$ cat config.mk
export PLATFORM = ihp-sg13g2
export DESIGN_NAME = r2r_dac_sequencer_flat
export DESIGN_NICKNAME = d
export VERILOG_FILES = /design/src/rtl/r2r_dac_sequencer_if.sv /design/src/rtl/r2r_dac_sequencer.sv /design/src/flat_wrapper.sv
export SDC_FILE = /design/constraint.sdc
export NUM_CORES = 1
export LEC_CHECK = 0
export CAP_MARGIN = 20
export CELL_PAD_IN_SITES_DETAIL_PLACEMENT = 1
export CELL_PAD_IN_SITES_GLOBAL_PLACEMENT = 2
export CORE_MARGIN = 18
export CORE_UTILIZATION = 35
export CTS_CLUSTER_SIZE = 4
export DETAILED_ROUTE_END_ITERATION = 8
export DONT_BUFFER_PORTS = 1
export GPL_TIMING_DRIVEN = 0
export PLACE_DENSITY = 0.71
export SYNTH_ARGS = -nofsm -noshare
export SYNTH_HDL_FRONTEND = slang
export SYNTH_SLANG_ARGS = --single-unit
$ cat constraint.sdc
create_clock -name clk -period 1.9 [get_ports clk]
set_input_delay 0.095 -clock clk [delete_from_list [all_inputs] [get_ports clk]]
set_output_delay 0.095 -clock clk [all_outputs]
set_load 0.01 [all_outputs]
$ cat src/rtl/r2r_dac_sequencer_if.sv
// Pad-side bus of the R2R DAC sequencer: control, FIFO write handshake and DAC outputs.
// The master drives control/write data; the sequencer (slave) drives the DAC code and status.
interface r2r_dac_sequencer_if #(
  parameter int WIDTH = 4,
  parameter int DEPTH = 4,
  parameter int DIV_W = 8
);
  localparam int LVL_W = $clog2(DEPTH + 1);

  logic [1:0]       mode;
  logic             load_divider;
  logic [DIV_W-1:0] div_value;
  logic             in_valid;
  logic [WIDTH-1:0] in_data;
  logic             in_ready;
  logic [WIDTH-1:0] r2r_out;
  logic             sample_tick;
  logic             underrun;
  logic [LVL_W-1:0] fifo_level;

  modport master (
    output mode, load_divider, div_value, in_valid, in_data,
    input  in_ready, r2r_out, sample_tick, underrun, fifo_level
  );

  modport slave (
    input  mode, load_divider, div_value, in_valid, in_data,
    output in_ready, r2r_out, sample_tick, underrun, fifo_level
  );
endinterface

$ cat src/rtl/r2r_dac_sequencer.sv
// Sample-rate sequencer for the 4-bit R2R DAC: programmable divider picks the sample instants,
// each sample sourced from a small FIFO, a ramp, a triangle or the direct input nibble.
module r2r_dac_sequencer #(
  parameter int          WIDTH   = 4,
  parameter int          DEPTH   = 4,
  parameter int          DIV_W   = 8,
  parameter int unsigned DIV_RST = 9
) (
  input  logic                  clk,
  input  logic                  n_rst,
  r2r_dac_sequencer_if.slave    bus
);
  localparam int PTR_W = (DEPTH > 1) ? $clog2(DEPTH) : 1;
  localparam int LVL_W = $clog2(DEPTH + 1);

  typedef enum logic [1:0] {
    MODE_FIFO   = 2'b00,
    MODE_RAMP   = 2'b01,
    MODE_TRI    = 2'b10,
    MODE_DIRECT = 2'b11
  } mode_e;

  typedef enum logic {DIR_UP = 1'b0, DIR_DN = 1'b1} dir_e;

  mode_e            mode;
  dir_e             dir_q, dir_d;
  logic [DIV_W-1:0] cnt, div_reg;
  logic [WIDTH-1:0] r2r_q, r2r_d;
  logic             und_d, sample_tick_q, underrun_q;
  logic             tick, push, pop, fifo_empty, fifo_full, in_ready;

  logic [WIDTH-1:0] mem [DEPTH];
  logic [PTR_W-1:0] wr_ptr, rd_ptr;
  logic [LVL_W-1:0] level;

  assign mode       = mode_e'(bus.mode);
  // A load restarts the count, so it also suppresses a tick that would land on that cycle.
  assign tick       = !bus.load_divider && (cnt == '0);
  assign fifo_empty = (level == '0);
  assign fifo_full  = (level == LVL_W'(DEPTH));
  assign in_ready   = !fifo_full && (mode != MODE_DIRECT);
  // Pop uses pre-push occupancy: data pushed on a tick cycle is only seen on the next tick.
  assign push       = bus.in_valid && in_ready;
  assign pop        = tick && (mode == MODE_FIFO) && !fifo_empty;

  assign bus.in_ready    = in_ready;
  assign bus.r2r_out     = r2r_q;
  assign bus.sample_tick = sample_tick_q;
  assign bus.underrun    = underrun_q;
  assign bus.fifo_level  = level;

  always_comb begin
    r2r_d = r2r_q;
    dir_d = dir_q;
    und_d = 1'b0;
    if (tick) begin
      unique case (mode)
        MODE_FIFO: begin
          if (fifo_empty) und_d = 1'b1;
          else            r2r_d = mem[rd_ptr];
        end
        MODE_RAMP: r2r_d = r2r_q + WIDTH'(1);
        MODE_TRI: begin
          if (r2r_q == '1) begin
            dir_d = DIR_DN;
            r2r_d = r2r_q - WIDTH'(1);
          end else if (r2r_q == '0) begin
            dir_d = DIR_UP;
            r2r_d = WIDTH'(1);
          end else if (dir_q == DIR_UP) begin
            r2r_d = r2r_q + WIDTH'(1);
          end else begin
            r2r_d = r2r_q - WIDTH'(1);
          end
        end
        MODE_DIRECT: r2r_d = bus.in_data;
        default: ;
      endcase
    end
  end

  always_ff @(posedge clk) begin
    if (!n_rst) begin
      r2r_q         <= '0;
      dir_q         <= DIR_UP;
      cnt           <= DIV_W'(DIV_RST);
      div_reg       <= DIV_W'(DIV_RST);
      wr_ptr        <= '0;
      rd_ptr        <= '0;
      level         <= '0;
      sample_tick_q <= 1'b0;
      underrun_q    <= 1'b0;
    end else begin
      r2r_q         <= r2r_d;
      dir_q         <= dir_d;
      sample_tick_q <= tick;
      underrun_q    <= und_d;
      if (bus.load_divider) begin
        div_reg <= bus.div_value;
        cnt     <= bus.div_value;
      end else if (cnt == '0) begin
        cnt <= div_reg;
      end else begin
        cnt <= cnt - DIV_W'(1);
      end
      if (push) wr_ptr <= wr_ptr + PTR_W'(1);
      if (pop)  rd_ptr <= rd_ptr + PTR_W'(1);
      unique case ({push, pop})
        2'b10:   level <= level + LVL_W'(1);
        2'b01:   level <= level - LVL_W'(1);
        default: level <= level;
      endcase
    end
  end

  // Storage needs no reset: occupancy alone decides what is valid.
  always_ff @(posedge clk) begin
    if (push) mem[wr_ptr] <= bus.in_data;
  end
endmodule

$ cat src/flat_wrapper.sv
// flat-port wrapper written by rule: the top's interface ports become plain ports
module r2r_dac_sequencer_flat 
#(
  parameter int          WIDTH   = 4,
  parameter int          DEPTH   = 4,
  parameter int          DIV_W   = 8,
  parameter int unsigned DIV_RST = 9
)
  (clk, n_rst, bus_mode, bus_load_divider, bus_div_value, bus_in_valid, bus_in_data, bus_in_ready, bus_r2r_out, bus_sample_tick, bus_underrun, bus_fifo_level);
  r2r_dac_sequencer_if #(.WIDTH(WIDTH), .DEPTH(DEPTH), .DIV_W(DIV_W)) bus_i ();
  input  logic clk;
  input  logic n_rst;
  input wire logic [$bits(bus_i.mode)-1:0] bus_mode;
  input wire logic [$bits(bus_i.load_divider)-1:0] bus_load_divider;
  input wire logic [$bits(bus_i.div_value)-1:0] bus_div_value;
  input wire logic [$bits(bus_i.in_valid)-1:0] bus_in_valid;
  input wire logic [$bits(bus_i.in_data)-1:0] bus_in_data;
  output wire logic [$bits(bus_i.in_ready)-1:0] bus_in_ready;
  output wire logic [$bits(bus_i.r2r_out)-1:0] bus_r2r_out;
  output wire logic [$bits(bus_i.sample_tick)-1:0] bus_sample_tick;
  output wire logic [$bits(bus_i.underrun)-1:0] bus_underrun;
  output wire logic [$bits(bus_i.fifo_level)-1:0] bus_fifo_level;
  assign bus_i.mode = bus_mode;
  assign bus_i.load_divider = bus_load_divider;
  assign bus_i.div_value = bus_div_value;
  assign bus_i.in_valid = bus_in_valid;
  assign bus_i.in_data = bus_in_data;
  assign bus_in_ready = bus_i.in_ready;
  assign bus_r2r_out = bus_i.r2r_out;
  assign bus_sample_tick = bus_i.sample_tick;
  assign bus_underrun = bus_i.underrun;
  assign bus_fifo_level = bus_i.fifo_level;
  r2r_dac_sequencer #(.WIDTH(WIDTH), .DEPTH(DEPTH), .DIV_W(DIV_W), .DIV_RST(DIV_RST)) u_core (.clk(clk), .n_rst(n_rst), .bus(bus_i));
endmodule
# Word-level counts from Yosys, hierarchy flattened
# Memories as Yosys holds them, arrays and structs flattened. A register that Yosys moved wholly into a read port is not among the register bits.
# Cells that the tools add are included.
word_totals:
  reg_bits: 30
  mem_bits_rw: 16
  input_bits: 18
  output_inout_bits: 10
  n_memories: 1
op_classes:
  n_addsub: 7
  n_eq_ne: 9
  mux: 15
  n_reduce_logical: 17
mem_list:
  columns: ["memory", "words", "word_bits", "rd", "rd_clocked_by_memory_dff", "wr", "line", "text"]
  rows:
  - ["u_core.mem", 4, 4, 1, 1, 1, "r2r_dac_sequencer.sv:32", "logic [WIDTH-1:0] mem [DEPTH];"]
op_table:
  columns: ["cell", "count"]
  rows:
  - ["4-bit 2-to-1 mux", 4]
  - ["8-bit 2-to-1 mux", 2]
  - ["4-bit one-hot mux with 4 select lines", 1]
  - ["8-bit zero test", 1]
  - ["8-bit by 1-bit subtractor with 8-bit output, second input constant", 1]
  - ["2-bit equality test, second input constant", 3]
  - ["3-bit one-hot mux with 2 select lines", 1]
  - ["3-bit AND reduction", 2]
  - ["1-bit logical AND", 5]
  - ["1-bit 2-to-1 mux", 5]
  - ["2-bit by 1-bit adder with 2-bit output, second input constant", 2]
  - ["4-bit by 1-bit adder with 4-bit output, second input constant", 1]
  - ["2-bit by 1-bit equality test with 1-bit output, second input constant", 2]
  - ["4-bit equality test, second input constant", 1]
  - ["4-bit zero test", 1]
  - ["2-bit 2-to-1 mux", 2]
  - ["2-bit != test, second input constant", 2]
  - ["2-bit nonzero test", 2]
  - ["4-bit by 1-bit subtractor with 4-bit output, second input constant", 1]
  - ["3-bit by 1-bit adder with 3-bit output, second input constant", 1]
  - ["3-bit equality test, second input constant", 1]
  - ["1-bit zero test", 3]
  - ["3-bit zero test", 1]
  - ["3-bit by 1-bit subtractor with 3-bit output, second input constant", 1]
  - ["other kinds (2)", 2]

# Logic depth before layout (Yosys ltp)
# Gate-level depths: netlist of the first run.
depth:
  depth_word: 6
  ltp_mapped: 7
  depth_no_buf: 5

# Least setup slack after synthesis of the first run
# Ideal clock, no wire load.
synth_timing:
  path_type: "register -> register"
  startpoint: "register u_core.cnt[4]"
  endpoint: "register u_core.level[1], in the netlist u_core.bus.fifo_level[1]"
  arrival_ns: 1.057
  path_slack_ns: 0.725
  path_stages_with_launch: 7
  n_path_buf: 1
  synth_period_minus_slack_ns: 1.175
  cell_sequence: "dfrbpq_1 nor4_2 and4_1 buf_8 and2_2 mux2_1 mux2_1"
synth_via:
  elab_chain_cells: 6
  elab_cells_between_ends: 8
synth_rtl:
  columns: ["element", "line", "text"]
  rows:
  - ["start, declared", "r2r_dac_sequencer.sv:27", "logic [DIV_W-1:0] cnt, div_reg;"]
  - ["start signal, assigned", "r2r_dac_sequencer.sv:86", "cnt <= DIV_W'(DIV_RST);"]
  - ["start signal, assigned", "r2r_dac_sequencer.sv:100", "cnt <= bus.div_value;"]
  - ["start signal, assigned", "r2r_dac_sequencer.sv:102", "cnt <= div_reg;"]
  - ["8-bit zero test *", "r2r_dac_sequencer.sv:38", "assign tick = !bus.load_divider && (cnt == '0);"]
  - ["1-bit logical AND *", "r2r_dac_sequencer.sv:38", null]
  - ["1-bit logical AND * (2 in a row)", "r2r_dac_sequencer.sv:44", "assign pop = tick && (mode == MODE_FIFO) && !fifo_empty;"]
  - ["2-bit by 1-bit equality test with 1-bit output / 2-bit equality test (equally long branches)", "r2r_dac_sequencer.sv:108", "unique case ({push, pop})"]
  - ["3-bit one-hot mux with 2 select lines / 2-bit nonzero test (equally long branches)", null, null]
  - ["end signal, assigned", "r2r_dac_sequencer.sv:109", "2'b10: level <= level + LVL_W'(1);"]
  - ["end signal, assigned", "r2r_dac_sequencer.sv:110", "2'b01: level <= level - LVL_W'(1);"]
  - ["end signal, assigned", "r2r_dac_sequencer.sv:111", "default: level <= level;"]
  - ["end, declared", "r2r_dac_sequencer.sv:34", "logic [LVL_W-1:0] level;"]
# Every way passes the cells marked *; elsewhere a longest branch is shown, timed or not.
# A chain may end at the register's enable or synchronous reset.

# Final worst setup path of the first run
# Ends and elaborated chain as after synthesis.

==> results of run 1 <==
-- timing repair --
item	4_1_cts	5_1_grt
endpoints found under the hold margin	27	2
setup buffers	0	0
hold buffers	12	2
-- where the power goes --
group	switching, mW	total [mW]	internal (mW)
combinational	0.0904	0.206	0.116
clock	0.224	0.399	0.174
sequential	0.0542	1.57	1.52
-- logic make-up after synthesis --
kind of cell,after synthesis
simple gates,97
compound gates,55
flops,48
buf+inv,26
mux,21
xor+xnor,8
other cells,1
-- metrics by stage --
stage               hold WS (ps)  std cells  util, %
global route                4.76        334     42.7
floorplan                    205        303        -
CTS                         5.67        332     42.5
finish                      15.5        334     42.7
detailed placement           220        311     39.8
global placement             212        303     39.4
-- routing by layer --
layer,global-route usage (%),routed length (microns)
Metal2,13.1,4580
Metal3,9.02,3890
Metal5,0,0
Metal4,0,24
-- worst max-delay path, cell delays in order, from the launching register on --
cell and delay [ps]:
dfrbpq_1 240, nor4_2 190, and4_1 220, buf_8 90
buf_1 170, and2_2 190, mux2_1 180, mux2_1 130
-- cells in the final DEF (no fill, tap or decap) --
| master | instances |
|---|---|
| nand4_1 | 2 |
| o21ai_1 | 25 |
| inv_2 | 1 |
| and2_1 | 7 |
| a221oi_1 | 6 |
| or2_1 | 2 |
| a21o_1 | 3 |
| dlygate4sd3_1 | 14 |
| dfrbpq_1 | 48 |
| and4_1 | 2 |
| xnor2_1 | 5 |
| nor3_1 | 6 |
| inv_1 | 12 |
| or2_2 | 1 |
| mux2_1 | 17 |
| buf_8 | 1 |
| nand3b_1 | 2 |
| nor2_1 | 17 |
| a21oi_1 | 17 |
| nor2b_1 | 8 |
| nor4_2 | 1 |
| nor4_1 | 2 |
| buf_4 | 11 |
| tiehi | 48 |
| a22oi_1 | 4 |
| or4_2 | 1 |
| and2_2 | 1 |
| nor3_2 | 1 |
| mux4_1 | 4 |
| buf_2 | 1 |
| nand2_1 | 27 |
| nand2b_1 | 4 |
| nand3_1 | 12 |
| buf_1 | 17 |
| or4_1 | 1 |
| xor2_1 | 3 |
-- layout make-up --
type	count	area share (%)
flip-flops and latches	48	44.3
multi-input cells	181	37.5
tie cells	48	6.57
repair buffers	22	5.40
clock buffers	9	2.46
plain buffers	13	2.39
inverters	13	1.37
-- final timing paths --
check / endpoint / startpoint
setup / recovery: u_core.bus.fifo_level[1] / u_core.cnt[4]
setup reg to reg: u_core.bus.fifo_level[1] / u_core.cnt[4]
hold reg to reg: u_core.div_reg[3] / u_core.div_reg[3]
hold / removal: u_core.cnt[1] / bus_load_divider
==> flow_summary.ini, run 1 <==
[status]
status = complete, no violations

[timing]
slew_headroom_pct = 89.0
setup_viol = 0
final_hold_viol_count = 0
fin_crit_sh_pct = 79.8
worst_pin_slew_ps = 276
min_period_ps = 1520
drv_slew = 0
fin_skew_ps = 9.55
fin_ws_ps = 384
fmax_mhz = 659
rsz0062_at_grt = no
drv_fanout = 0
final.setup.tns_ps = 0

[floorplan]
start_util_pct = 36.6
io_pins = 28
die_height_microns = 150
tap_cells = 0
design.die.area_sq_mm = 0.0225
fp.coreArea_sq_mm = 0.0124
die_w_microns = 150
row_count = 29

[synth]
synth-simple-area-share_pct = 19.0
ys_seq_area_share_pct = 51.7
synth_compound_area_share_pct = 12.1
synth_area_per_cell_sq_um = 17.8
synth_mux_area_share_pct = 10.1
syn-instance-count = 256
yosys_register_bits = 48
synthTopCellsByArea = dfrbpq_1 (52%), mux2_1 (6.8%), o21ai_1 (5.0%), nand2_1 (4.3%), a21oi_1 (3.4%)
synth_xor_area_share_pct = 2.55
yosysWarnings = 1
syn_area_sq_mm = 0.00455
synth_comb_area_leader = simple AND/OR/NAND/NOR gates
post-synth-top-count-cell = dfrbpq_1
synth.largest_area_cell = dfrbpq_1
synthFlopType = dfrbpq_1
synth_top_area_share_pct = 51.7
synthTopCellsByCount = dfrbpq_1 (48), nand2_1 (27), o21ai_1 (25)
synth.distinct_cells = 35

[clocking]
cts_resized = 0
cts.sinks = 48
h-tree-depth = 3
cts_tree = done
numCtsBuffers = 9
clockRootBuffer = buf_4
clk_pin_slew_ps = 50
clock_latency_ps = 240
cts_buffer_depth = 2

[placement]
dp.final_hpwl_microns = 6380
pre_cts_ws_ps = 387
portBuffers = 0
placed_area_sq_mm = 0.00495
gp_congestion = 0.451

[drt]
viasPerCell = 5.69
drtIter0Drc = 88
vias = 1899
drc = 0
antenna_left = 0
dr.pass1.iters = 4
wl_per_cell_microns = 25.4
drt-total-wl_microns = 8500

[cells_and_area]
antenna_cells = 0
nets = 354
final_cell_area_sq_mm = 0.00531
register_area_sq_mm = 0.00235
largest_register_ffs = 16
drive_gt1_share_pct = 5.69
n_fill_cell = 862
multiInputGateArea_sq_mm = 0.00199
syn2layout_area_growth_pct = 16.7

[setup_path]
cp.required_ps = 2020
startpoint_type = flip-flop
timing.critical_path.to_type = flip-flop
critPathMaxFanout = 8
path_class = flip-flop to flip-flop
regToRegSetupSlack_ps = 380
worst-endpoint-arrival_ps = 1630
reg2regPathDepth = 7

[power_and_ir_drop]
leakage_nw = 439
power_mw = 2.18
power.density_mw_per_mm2 = 410
irDropWorstVdd_uv = 2400

[worst_hold_path]
hold_class = input port to flip-flop
hold_depth = 3

[global_routing]
grt_usage_pct = 5.43
grt_start_max_net_pins = 10
overflow = 0
grt_pass1_wl_microns = 13300
grt_antenna_before_repair = 0
grt_pass1_vias = 2135

[job]
maxCapViolCount = 0
No activity file was read; power rests on OpenSTA's default activity.
==> run 2, diff against run 1 <==
Clock period 1.9 ns to 1.5 ns, I/O delays scaled along.
==> flow_summary.ini, run 2 (synthesis results as in run 1) <==
[clocking]
clk_pin_slew_ps = 50
clock_latency_ps = 240
cts.sinks = 48
h-tree-depth = 3
numCtsBuffers = 9
clockRootBuffer = buf_4
cts_tree = done
cts_buffer_depth = 2

[cells_and_area]
final_common_cell = tiehi
syn2layout_area_growth_pct = 18.2
antenna_cells = 0
drive_gt1_share_pct = 7.99
largest_register_ffs = 16
final_cell_mix = tiehi (48), dfrbpq_1 (44), nand2_1 (27), o21ai_1 (25)
nets = 358
instances_no_fill = 338

[power_and_ir_drop]
p_clk_share_pct = 18.2
internal_power_mw = 2.30
power_mw = 2.77
seq_power_share_pct = 72.1
p_sw_uw = 468
p_sw_share_pct = 16.9
power.density_mw_per_mm2 = 514
leakage_nw = 435
combPwrFrac_pct = 9.7
irDropWorstVdd_uv = 3020

[setup_path]
path_buf_inv = 2
cp_cell_sequence = nor4_2 -> and4_1 -> buf_8 -> buf_2 -> and2_2 -> mux2_1 -> mux2_1
path_class = flip-flop to flip-flop
timing.critical_path.to_type = flip-flop
path_delay_family = simple AND/OR/NAND/NOR gates
crit_slowest_cell = dfrbpq_2
worst-endpoint-arrival_ps = 1510
regToRegSetupSlack_ps = 110
cp.required_ps = 1620
critPathMaxStageDelay_ps = 220
cpMostUsedCell = mux2_1
startpoint_type = flip-flop
critPathMaxFanout = 8

[drt]
viasPerCell = 5.67
wl_metal2_microns = 4590
vias = 1916
dr.pass1.iters = 4
highest_layer = Metal4
wl_per_cell_microns = 25.2
metal3_length_microns = 3890
drc = 0
drt-total-wl_microns = 8510
drtIter0Drc = 81
antenna_left = 0
routed-wl-metal4_microns = 32

[status]
status = complete, no violations

[placement]
gp_congestion = 0.451
pre_cts_ws_ps = -13.3
dp.final_hpwl_microns = 6380
portBuffers = 0
dp_cells = 311

[timing]
fin_ws_ps = 106
worst_pin_slew_ps = 220
worst_hold_slack_ps = 11.6
fin_skew_ps = 9.20
drv_slew = 0
fmax_mhz = 717
fin_crit_sh_pct = 92.9
min_period_ps = 1390
slew_headroom_pct = 91.2
final_hold_viol_count = 0
rsz0062_at_grt = no
drv_fanout = 0
setup_viol = 0
final.setup.tns_ps = 0

[worst_hold_path]
hold_class = input port to flip-flop

[floorplan]
die_w_microns = 150
start_util_pct = 36.6
row_count = 29
design.die.area_sq_mm = 0.0225
tap_cells = 0
fp.coreArea_sq_mm = 0.0124
die_height_microns = 150
io_pins = 28

[job]
maxCapViolCount = 0

[global_routing]
grt_start_max_net_pins = 10
grt_pass1_wl_microns = 13400
overflow = 0
grt_pass1_vias = 2142
grt_antenna_before_repair = 0
grt_usage_pct = 5.46
==> run 2: cell types whose count changed in the layout (fill, tap and decap cells not counted), sizes merged <==
cell,delta
buf,+2
dlygate4sd3,+2
==> run 2: area by class of cell <==
type	count	area [sq um]
plain buffers	13	127
clock buffers	9	131
fillers	864	7040
inverters	13	72.6
multi-input cells	181	1990
flip-flops and latches	48	2360
tie cells	48	348
repair buffers	26	345
==> run 2: final timing paths <==
| kind | cells past startpoint | to | from |
|---|---|---|---|
| hold / removal | 2 | u_core.cnt[0] | bus_load_divider |
| setup reg to reg | 7 | u_core.bus.fifo_level[1] | u_core.cnt[4] |
| setup / recovery | 7 | u_core.bus.fifo_level[1] | u_core.cnt[4] |
| hold reg to reg | 2 | u_core.mem[3][1] | u_core.mem[3][1] |
==> run 2: power by group through the flow <==
stage,clock network [mW],registers [mW],logic [mW]
finish,0.504,1.99,0.268
global route,0.582,2.01,0.302
CTS,0.532,1.99,0.265
detailed placement,0,2.02,0.234
global placement,0,2.01,0.224
floorplan,0,1.99,0.194
==> run 2: timing repair <==
item                                    4_1_cts  5_1_grt
gates resized for setup                       1        6
pin swaps                                     1        1
hold endpoints to repair                     29        1
endpoints found under the setup margin        3       15
setup buffers                                 1        1
hold buffers                                 15        1
==> run 2: per-stage QoR <==
stage,util [%],area (sq um)
floorplan,-,4890
CTS,43.0,5340
detailed placement,39.8,4950
global placement,39.4,4890
finish,43.3,5380
global route,43.3,5380
==> run 2: layer usage <==
layer	vias up	GRT usage [%]
Metal5	-	0
Metal4	0	0
Metal3	10	8.92
Metal2	853	13.4
Metal1	1053	-
==> run 2: worst reg2reg max path, stage by stage, from the launching register on <==
cell	delay, ps
dfrbpq_2	220
nor4_2	170
and4_1	220
buf_8	90
buf_2	120
and2_2	160
mux2_1	180
mux2_1	130
==> run 3, diff against run 2 <==
Settings changed: PLACE_DENSITY 0.71 to 0.8.
==> flow_summary.ini, run 3 (synthesis results as in run 1) <==
[placement]
placed_area_sq_mm = 0.00495
portBuffers = 0
dp_cells = 311
gp_congestion = 0.453
pre_cts_ws_ps = 2.87
dp.final_hpwl_microns = 6280

[drt]
viasPerCell = 5.80
drtIter0Drc = 97
vias = 1961
metal3_length_microns = 3820
wl_per_cell_microns = 24.8
drt-total-wl_microns = 8390
dr.pass1.iters = 4
antenna_left = 0
drc = 0
routed-wl-metal4_microns = 15
wl_metal2_microns = 4550

[timing]
fin_skew_ps = 9.76
worst_hold_slack_ps = 16.4
final.setup.tns_ps = 0
drv_fanout = 0
min_period_ps = 1440
setup_viol = 0
slew_headroom_pct = 91.0
fin_crit_sh_pct = 96.0
drv_slew = 0
rsz0062_at_grt = no
fin_ws_ps = 60.2
worst_pin_slew_ps = 225
fmax_mhz = 695
final_hold_viol_count = 0

[setup_path]
cp.required_ps = 1620
timing.critical_path.to_type = flip-flop
path_class = flip-flop to flip-flop
critPathMaxStageDelay_ps = 380
path_buf_inv = 2
crit_slowest_cell = dlygate4sd3_1
critPathMaxFanout = 7
path_delay_family = buffers and inverters
startpoint_type = flip-flop
regToRegSetupSlack_ps = 60
worst-endpoint-arrival_ps = 1560
cp_cell_sequence = or4_1 -> buf_2 -> or4_2 -> a21o_1 -> a21oi_1 -> dlygate4sd3_1

[cells_and_area]
final_cell_mix = tiehi (48), dfrbpq_1 (42), nand2_1 (27), o21ai_1 (25)
nets = 358
final_common_cell = tiehi
syn2layout_area_growth_pct = 18.4
final_cell_area_sq_mm = 0.00538
instances_no_fill = 338
fin_util_pct = 43.3
antenna_cells = 0
drive_gt1_share_pct = 7.99
n_fill_cell = 869
largest_register_ffs = 16

[floorplan]
row_count = 29
design.die.area_sq_mm = 0.0225
io_pins = 28
die_w_microns = 150
tap_cells = 0
die_height_microns = 150
start_util_pct = 36.6
fp.coreArea_sq_mm = 0.0124

[global_routing]
grt_pass1_vias = 2162
grt_pass1_wl_microns = 13800
grt_antenna_before_repair = 0
grt_start_max_net_pins = 10
overflow = 0
grt_usage_pct = 5.53

[clocking]
cts.sinks = 48
clock_latency_ps = 240
clockRootBuffer = buf_4
cts_tree = done
cts_buffer_depth = 2
clk_pin_slew_ps = 50
numCtsBuffers = 9
h-tree-depth = 3

[power_and_ir_drop]
leakage_nw = 431
irDropWorstVdd_uv = 4330
power.density_mw_per_mm2 = 514
power_mw = 2.76

[job]
maxCapViolCount = 0

[status]
status = complete, no violations

[worst_hold_path]
hold_class = input port to flip-flop
## run 3: final timing paths
check                   start                to  depth (start not counted)
max             u_core.cnt[0]     u_core.cnt[5]                          6
min reg2reg  u_core.mem[0][1]  u_core.mem[0][1]                          2
min          bus_load_divider     u_core.cnt[3]                          2
max reg2reg     u_core.cnt[0]     u_core.cnt[5]                          6
## run 3: layer usage
metal / track usage, % / part of all wire, % / vias to the layer above
Metal1: - / - / 1054
Metal3: 9.24 / 46 / 5
Metal2: 13.3 / 54 / 902
Metal4: 0 / 0.18 / 0
Metal5: 0 / 0 / -
## run 3: area by class of cell
type | count | area (sq um) | area share (%)
clock buffers | 9 | 131 | 2.43
flip-flops and latches | 48 | 2360 | 43.9
repair buffers | 26 | 352 | 6.54
inverters | 13 | 72.6 | 1.35
plain buffers | 13 | 127 | 2.36
multi-input cells | 181 | 1990 | 37.0
tie cells | 48 | 348 | 6.47
## run 3: report_power, final
| group | switching (mW) | internal, mW | total (mW) |
|---|---|---|---|
| Clock | 0.283 | 0.221 | 0.505 |
| Sequential | 0.0687 | 1.93 | 1.99 |
| Combinational | 0.113 | 0.152 | 0.266 |
| Total | 0.465 | 2.30 | 2.76 |
## run 3: what timing repair did
item / 4_1_cts / 5_1_grt
resized for setup: 1 / 6
pin swaps: 0 / 1
setup buffers: 0 / 1
hold buffers: 17 / 0
endpoints found under the setup margin: 1 / 21
endpoints found under the hold margin: 29 / 0
